$ cat config.mk
export PLATFORM = asap7
export DESIGN_NAME = fetch_sequencer
export DESIGN_NICKNAME = d
export VERILOG_FILES = /design/src/rtl/fetch_sequencer_pkg.sv /design/src/rtl/fetch_sequencer_pc_reg.sv /design/src/rtl/fetch_sequencer.sv
export SDC_FILE = /design/constraint.sdc
export NUM_CORES = 1
export LEC_CHECK = 0
export BUFFER_PORTS_ARGS = -buffer_cell BUFx4_ASAP7_75t_R
export CAP_MARGIN = 15
export CORE_ASPECT_RATIO = 0.6
export CORE_MARGIN = 2.5
export CORE_UTILIZATION = 35
export CORNER = WC
export DETAILED_ROUTE_END_ITERATION = 10
export PLACE_DENSITY = 0.67
export SYNTH_ARGS = -nofsm -noshare
export SYNTH_HDL_FRONTEND = slang
export SYNTH_SLANG_ARGS = --single-unit
$ cat constraint.sdc
# times in ps, capacitances in fF
create_clock -name clk -period 505 [get_ports clk]
set_input_delay 126.25 -clock clk [delete_from_list [all_inputs] [get_ports clk]]
set_output_delay 126.25 -clock clk [all_outputs]
set_load 5 [all_outputs]
$ cat src/rtl/fetch_sequencer_pkg.sv
// Shared types and constants for the instruction fetch sequencer.
package fetch_pkg;

    typedef enum logic [1:0] {
        LOAD = 2'd0,
        RUN  = 2'd1,
        HALT = 2'd2
    } state_e;

    localparam int unsigned             INSTR_W    = 32;
    localparam int unsigned             PC_STEP    = 4;
    localparam logic [INSTR_W-1:0]      HALT_INSTR = 32'h0;

endpackage

$ cat src/rtl/fetch_sequencer_pc_reg.sv
// Program counter register: sequential increment, redirect, word alignment
// and wrap to the instruction memory size.
module fetch_pc_reg
    import fetch_pkg::*;
#(
    parameter int unsigned      XLEN      = 32,
    parameter int unsigned      MEM_WORDS = 1024,
    parameter logic [XLEN-1:0]  RESET_PC  = '0
) (
    input  logic            clk,
    input  logic            reset,
    input  logic            init,
    input  logic            advance,
    input  logic            redirect_valid,
    input  logic [XLEN-1:0] redirect_pc,
    output logic [XLEN-1:0] pc
);

    localparam logic [XLEN-1:0] ADDR_MASK = XLEN'((MEM_WORDS * PC_STEP) - 1);

    logic [XLEN-1:0] pc_q;
    logic [XLEN-1:0] pc_d;
    logic            unused_rpc_bits;

    assign unused_rpc_bits = ^redirect_pc[1:0];

    // Next PC selection: init beats redirect beats advance.
    always_comb begin
        pc_d = pc_q;
        if (init) begin
            pc_d = RESET_PC & ADDR_MASK;
        end else if (redirect_valid) begin
            pc_d = {redirect_pc[XLEN-1:2], 2'b00} & ADDR_MASK;
        end else if (advance) begin
            pc_d = (pc_q + XLEN'(PC_STEP)) & ADDR_MASK;
        end
    end

    // PC state register.
    always_ff @(posedge clk) begin
        if (reset) pc_q <= RESET_PC;
        else       pc_q <= pc_d;
    end

    assign pc = pc_q;

endmodule

$ cat src/rtl/fetch_sequencer.sv
// Instruction fetch sequencer: loader-owned memory after reset, then one
// fetch per cycle into a registered IF stage with stall/redirect/halt.
// Optional build macro: FETCH_PERF_CNT_EN adds saturating fetch/stall counters.
module fetch_sequencer
    import fetch_pkg::*;
#(
    parameter int unsigned      XLEN      = 32,
    parameter int unsigned      MEM_WORDS = 1024,
    parameter logic [XLEN-1:0]  RESET_PC  = 32'h0
) (
    input  logic               clk,
    input  logic               reset,
    input  logic               load_valid,
    input  logic [XLEN-1:0]    load_addr,
    input  logic [INSTR_W-1:0] load_data,
    output logic               load_ready,
    input  logic               load_done,
    output logic [XLEN-1:0]    mem_addr,
    output logic               mem_we,
    output logic [INSTR_W-1:0] mem_wdata,
    input  logic [INSTR_W-1:0] mem_rdata,
    input  logic               stall,
    input  logic               redirect_valid,
    input  logic [XLEN-1:0]    redirect_pc,
    output logic               if_valid,
    output logic [XLEN-1:0]    if_pc,
    output logic [INSTR_W-1:0] if_instr,
    output logic               halted
`ifdef FETCH_PERF_CNT_EN
    ,
    output logic [31:0]        perf_fetch_cnt,
    output logic [31:0]        perf_stall_cnt
`endif
);

    state_e               state_q, state_d;
    logic                 if_valid_q, if_valid_d;
    logic [XLEN-1:0]      if_pc_q, if_pc_d;
    logic [INSTR_W-1:0]   if_instr_q, if_instr_d;
    logic                 halted_q, halted_d;
    logic [XLEN-1:0]      pc;
    logic                 pc_init, pc_adv, pc_redir;
    logic                 fetch_new, stall_cyc;
    logic                 unused_load_bits;

    assign unused_load_bits = ^load_addr[1:0];

    fetch_pc_reg #(
        .XLEN      (XLEN),
        .MEM_WORDS (MEM_WORDS),
        .RESET_PC  (RESET_PC)
    ) u_pc (
        .clk            (clk),
        .reset          (reset),
        .init           (pc_init),
        .advance        (pc_adv),
        .redirect_valid (pc_redir),
        .redirect_pc    (redirect_pc),
        .pc             (pc)
    );

    // FSM next state, IF stage next values and memory port drive.
    always_comb begin
        state_d    = state_q;
        if_valid_d = if_valid_q;
        if_pc_d    = if_pc_q;
        if_instr_d = if_instr_q;
        halted_d   = halted_q;
        load_ready = 1'b0;
        mem_we     = 1'b0;
        mem_addr   = pc;
        mem_wdata  = '0;
        pc_init    = 1'b0;
        pc_adv     = 1'b0;
        pc_redir   = 1'b0;
        fetch_new  = 1'b0;
        stall_cyc  = 1'b0;
        case (state_q)
            LOAD: begin
                load_ready = 1'b1;
                mem_we     = load_valid;
                mem_addr   = {load_addr[XLEN-1:2], 2'b00};
                mem_wdata  = load_data;
                if_valid_d = 1'b0;
                if (load_done) begin
                    state_d = RUN;
                    pc_init = 1'b1;
                end
            end
            RUN: begin
                if (redirect_valid) begin
                    pc_redir   = 1'b1;
                    if_valid_d = 1'b0;
                end else if (!stall) begin
                    if_pc_d    = pc;
                    if_instr_d = mem_rdata;
                    if (mem_rdata == HALT_INSTR) begin
                        if_valid_d = 1'b0;
                        halted_d   = 1'b1;
                        state_d    = HALT;
                    end else begin
                        if_valid_d = 1'b1;
                        pc_adv     = 1'b1;
                        fetch_new  = 1'b1;
                    end
                end else begin
                    stall_cyc = 1'b1;
                end
            end
            HALT: begin
                if_valid_d = 1'b0;
            end
            default: state_d = LOAD;
        endcase
        // Memory port is quiet while reset is held so it shows reset values.
        if (reset) begin
            load_ready = 1'b0;
            mem_we     = 1'b0;
            mem_addr   = '0;
            mem_wdata  = '0;
        end
    end

    // State and IF stage registers.
    always_ff @(posedge clk) begin
        if (reset) begin
            state_q    <= LOAD;
            if_valid_q <= 1'b0;
            if_pc_q    <= '0;
            if_instr_q <= '0;
            halted_q   <= 1'b0;
        end else begin
            state_q    <= state_d;
            if_valid_q <= if_valid_d;
            if_pc_q    <= if_pc_d;
            if_instr_q <= if_instr_d;
            halted_q   <= halted_d;
        end
    end

    assign if_valid = if_valid_q;
    assign if_pc    = if_pc_q;
    assign if_instr = if_instr_q;
    assign halted   = halted_q;

`ifdef FETCH_PERF_CNT_EN
    logic [31:0] perf_fetch_q, perf_stall_q;

    // Saturating fetch and stall event counters.
    always_ff @(posedge clk) begin
        if (reset) begin
            perf_fetch_q <= '0;
            perf_stall_q <= '0;
        end else begin
            if (fetch_new && (perf_fetch_q != '1)) perf_fetch_q <= perf_fetch_q + 32'd1;
            if (stall_cyc && (perf_stall_q != '1)) perf_stall_q <= perf_stall_q + 32'd1;
        end
    end

    assign perf_fetch_cnt = perf_fetch_q;
    assign perf_stall_cnt = perf_stall_q;
`else
    logic unused_perf_events;
    assign unused_perf_events = fetch_new ^ stall_cyc;
`endif

endmodule

; ---- Word-level counts from Yosys, hierarchy flattened
; Cells that the tools add are included.
[word_totals]
ff_bits = 60
latchBits = 0
ramBits = 0
mem_bits_ro = 0
output_inout_bits = 132
n_memories = 0
[op_classes]
addsub = 1
mul = 0
n_div = 0
order_cmp = 0
eq_ne = 7
shifts = 0
mux = 26
bitwise = 3
n_reduce_logical = 11
[op_table]
columns = op, count
row1 = $mux W32, 4
row2 = $logic_not A32 Y1, 1
row3 = $mux W12, 2
row4 = $mux W1, 14
row5 = $add A12 B3 Y12 const B, 1
row6 = $mux W2, 4
row7 = $ne A2 B2 Y1 const B, 4
row8 = $pmux W2 S3, 1
row9 = $reduce_and A5 Y1, 1
row10 = $reduce_and A4 Y1, 1
row11 = $reduce_bool A2 Y1, 2
row12 = $reduce_or A2 Y1, 2
row13 = $ne A3 B3 Y1 const B, 1
row14 = $not A1 Y1, 3
row15 = $reduce_and A3 Y1, 1
row16 = $reduce_or A3 Y1, 1
row17 = $eq A2 B1 Y1 const B, 1
row18 = $eq A2 B2 Y1 const B, 1
row19 = $logic_not A2 Y1, 1
row20 = $pmux W1 S2, 1
row21 = $reduce_and A2 Y1, 1

; ---- Logic depth before layout (Yosys ltp)
[logic_depth]
word_depth = 7
ltp_mapped = 7
depth_no_buf = 5

; ---- Cells and area by module
; A second synthesis with hierarchy kept.
[hier_totals]
cells_unflattened = 625
area_unflattened_um2 = 73.192
[by_module_without_submodules]
columns = module, n_inst, cells_each, area_each_um2, seq_area_each_um2
row1 = fetch_sequencer, 1, 520, 61.703, 19.829
row2 = fetch_pc_reg, 1, 105, 11.489, 2.916

; ---- Worst setup path after synthesis
; OpenSTA, ideal clock, no wires.
[synth_path]
path_kind = input-to-output
from = input port reset
to = output port mem_addr[10]
t_arrival_ps = 348.4
required_ps = 378.8
path_slack_ps = 30.4
stages = 5
n_path_buf = 3
cell_sequence = BUFx2 INVx1 BUFx2 OA211x2 BUFx2
[synth_via]
elab_chain_cells = 1
[synth_lines]
columns = item, line
row1 = "start, declared", fetch_sequencer.sv:12  ; input logic reset,
row2 = $mux W32, fetch_sequencer.sv:116  ; if (reset) begin
row3 = "end, declared", fetch_sequencer.sv:18  ; output logic [XLEN-1:0] mem_addr,
; No other way between the ends.

; ---- Worst setup path in the final report
[layout_path]
from = register state_q[0]
to = output port mem_addr[2]
[layout_via]
elab_chain_cells = 3
[layout_lines]
columns = item, line
row1 = "start, declared", fetch_sequencer.sv:36  ; state_e state_q, state_d;
row2 = "start signal, assigned", fetch_sequencer.sv:133  ; state_q <= state_d;
row3 = $logic_not A2 Y1, fetch_sequencer.sv:78  ; case (state_q)
row4 = $mux W32, fetch_sequencer.sv:78
row5 = $mux W32, fetch_sequencer.sv:116
; No other way between the ends.

==> flow_summary.toml <==
[outcome]
outcome = "finished with violations"
violations = "setup timing"

[layout]
layout_common_cells = "162 x BUFx4, 66 x BUFx6f, 56 x INVx1, 56 x DFFHQNx1, 55 x OA211x2"
final_common_cell = "BUFx4"
syn_to_final_growth_pct = 41.9
drive_gt1_share_pct = 65.0
final_cells = 717
design_area_um2 = 76.9
diodes = 0
nets = 782

[worst_hold_path]
worstHoldPathCells = 2
holdCritPathClass = "input port to flip-flop"

[yosys]
ys_seq_area_share_pct = 30.1
synthArstFlopShare_pct = 0
syn_area_um2 = 54.2
ys_warn_count = 1
synthCells = 489
synthAdderAreaFrac_pct = 0
syn_avg_cell_area_um2 = 0.111
synthSimpleGateAreaFrac_pct = 30.1
synth-seq-cells = 56
synth-xor-area-share_pct = 0
synth-compound-area-share_pct = 19.1
synth_cell_types = 32
ys.flop_type = "DFFHQNx1"
synth_comb_area_leader = "simple AND/OR/NAND/NOR gates"

[die]
core_area_um2 = 147
die_w_um = 21.1
rows = 34
die-area_um2 = 308
die_h_um = 14.6
floorplan.initialDensity_pct = 36.9
design.portCount = 266

[routing]
vias = 4693
drc = 0
m2_length_um = 621
m3_length_um = 765
wl_per_cell_um = 2.76
drt_wl_total_um = 1980
first_pass_iters = 3
drt_iter0_drc = 143
vias_per_cell = 6.55
antenna_left = 0
m4WireLength_um = 275

[critical_path]
start_kind = "flip-flop"
ff2ff_path_depth = 5
required_ps = 379
worstPathMaxFanout = 10
endpoint_kind = "output pin"
path_cells = "NAND2x2, BUFx3, BUFx6f, OA211x2, BUFx4"
slowest_stage = "DFFHQNx1"
crit_path_max_incr_delay_ps = 101
crit_type = "flip-flop to output pin"
crit_arrival_ps = 393

[place]
port_buffers = 217
placed_area_um2 = 72.4
gp_congestion = 0.559
hpwl_um = 1650
placed_cells = 703

[pwr]
power_leakage_nw = 1280
cellPowerDensity_nw_per_um2 = 3460
vdd_ir_drop_max_mv = 1.31

[timing]
final-hold-violation-count = 0
worst_slack_ps = -14.5
finalSetupViolCount = 63
finalSetupTns_ps = -315
finalCriticalPeriod_ps = 520
finalCritPeriodShare_pct = 103
slew_viol_final = 0
slew_headroom_pct = 60.3
tightest_slew_ps = 127
rsz0062_at_grt = "true"
fmax_mhz = 1920
finClkSkew_ps = 7.46

[clocking]
clk_pin_slew_ps = 46
htreeDepth = 2
cts_buffers = 5
clockBufferDepth = 2
cts_root_buffer = "BUFx4"
cts_tree = "done"
clock_latency_ps = 89
clkSinkCount = 56

[global_route]
grt_pass1_wl_um = 2830
grt_use_total_pct = 7.52
grt_overflow = 0
grt_pass1_vias = 4664
grt_max_degree = 25

[job]
maxCapViolations = 0
-- sequential cells by signal, summed over array words and instances, names as in the netlist --
register  count
if_instr     32
state_q       2
u_pc.pc      10
if_pc        10
halted        1
if_valid      1
-- per-stage QoR --
step | total power [mW] | worst slack, ps | util [%] | hold WS [ps]
final | 0.266 | -14.5 | 52.4 | 61.9
after global routing | 0.273 | -26.7 | 52.4 | 59.9
after CTS | 0.267 | -20.5 | 52.2 | 60.6
after detailed placement | 0.210 | 26.6 | 49.3 | 80.1
after global placement | 0.209 | 28.1 | 49.3 | 78.9
after floorplan | 0.177 | 30.4 | - | 76.2
-- cell families (layout without fill, tap and decap cells) --
group	count (synthesis)	after routing
buffers and inverters	171	308
and+or+nand+nor	178	178
AOI/OAI and AO/OA	83	83
DFF	56	56
other	1	24
-- metal layers --
layer | share of wire [%] | up-vias | global-route usage, %
M7 | 0 | - | 0
M6 | 0 | 0 | 0
M5 | 16 | 0 | 6.42
M4 | 14 | 200 | 4.80
M3 | 39 | 392 | 12.6
M2 | 31 | 2277 | 13.8
M1 | - | 1824 | -
-- Yosys cell counts (2+ instances only) --
cell      number  share of area, %
DFFHQNx1      56                30
AND2x2        54               8.7
AO21x1         2              0.32
OR2x2         39               6.3
OA31x2         2              0.81
BUFx2        100                13
AO31x2         3               1.3
NAND2x1       28               4.5
OA21x2        11               2.1
AOI221x1       2              0.75
AND4x1         6               1.1
OR4x1         17               3.2
INVx1         57               4.6
AND3x1         8               1.3
AND5x1         2              0.43
OR3x1          9               1.5
AOI21x1        3              0.65
OAI21x1        2              0.43
BUFx3         10               1.6
NAND3x1        2              0.59
NOR2x1         7               1.1
OR5x1          4              0.86
OA211x2       55                12
BUFx6f         2              0.54
-- critical path, delay by kind of cell, from the launching register on --
kind	cells	cell delay, ps
buffers and inverters	3	120
DFF	1	101
AOI/OAI and AO/OA	1	49
and+or+nand+nor	1	34
-- area by class of cell --
class                           count  area [um2]
Tap cell                           68        1.98
Sequential cell                    56        16.3
Clock buffer                        6       0.583
Timing Repair Buffer              241        27.1
Inverter                           59        2.65
Fill cell                         769        69.9
Tie cell                           24        1.05
Multi-Input combinational cell    261        27.0
Clock inverter                      2       0.190
-- where the power goes --
group	switching (mW)	total (mW)	internal, mW
Combinational	0.0498	0.103	0.0524
Sequential	0.00198	0.110	0.108
Clock	0.0346	0.0522	0.0176
-- path summary, 6_finish.rpt --
check	startpoint	endpoint	slack [ps]
min	reset	state_q[1]$_SDFFE_PP0P_	62
min reg2reg	halted$_SDFFE_PP0P_	halted$_SDFFE_PP0P_	81
max reg2reg	state_q[1]$_SDFFE_PP0P_	if_instr[11]$_SDFFE_PP0P_	54
max	state_q[0]$_SDFFE_PP0P_	mem_addr[2]	-15
-- timing repair --
| action | 4_1_cts | 5_1_grt |
|---|---|---|
| pin swaps | 2 | 4 |
| cloned | 4 | 0 |
| hold buffers | 0 | 0 |
| gates resized for setup | 134 | 7 |
| setup buffers | 2 | 0 |
| setup endpoints to repair | 63 | 63 |
(Power assumes the default switching activity.)
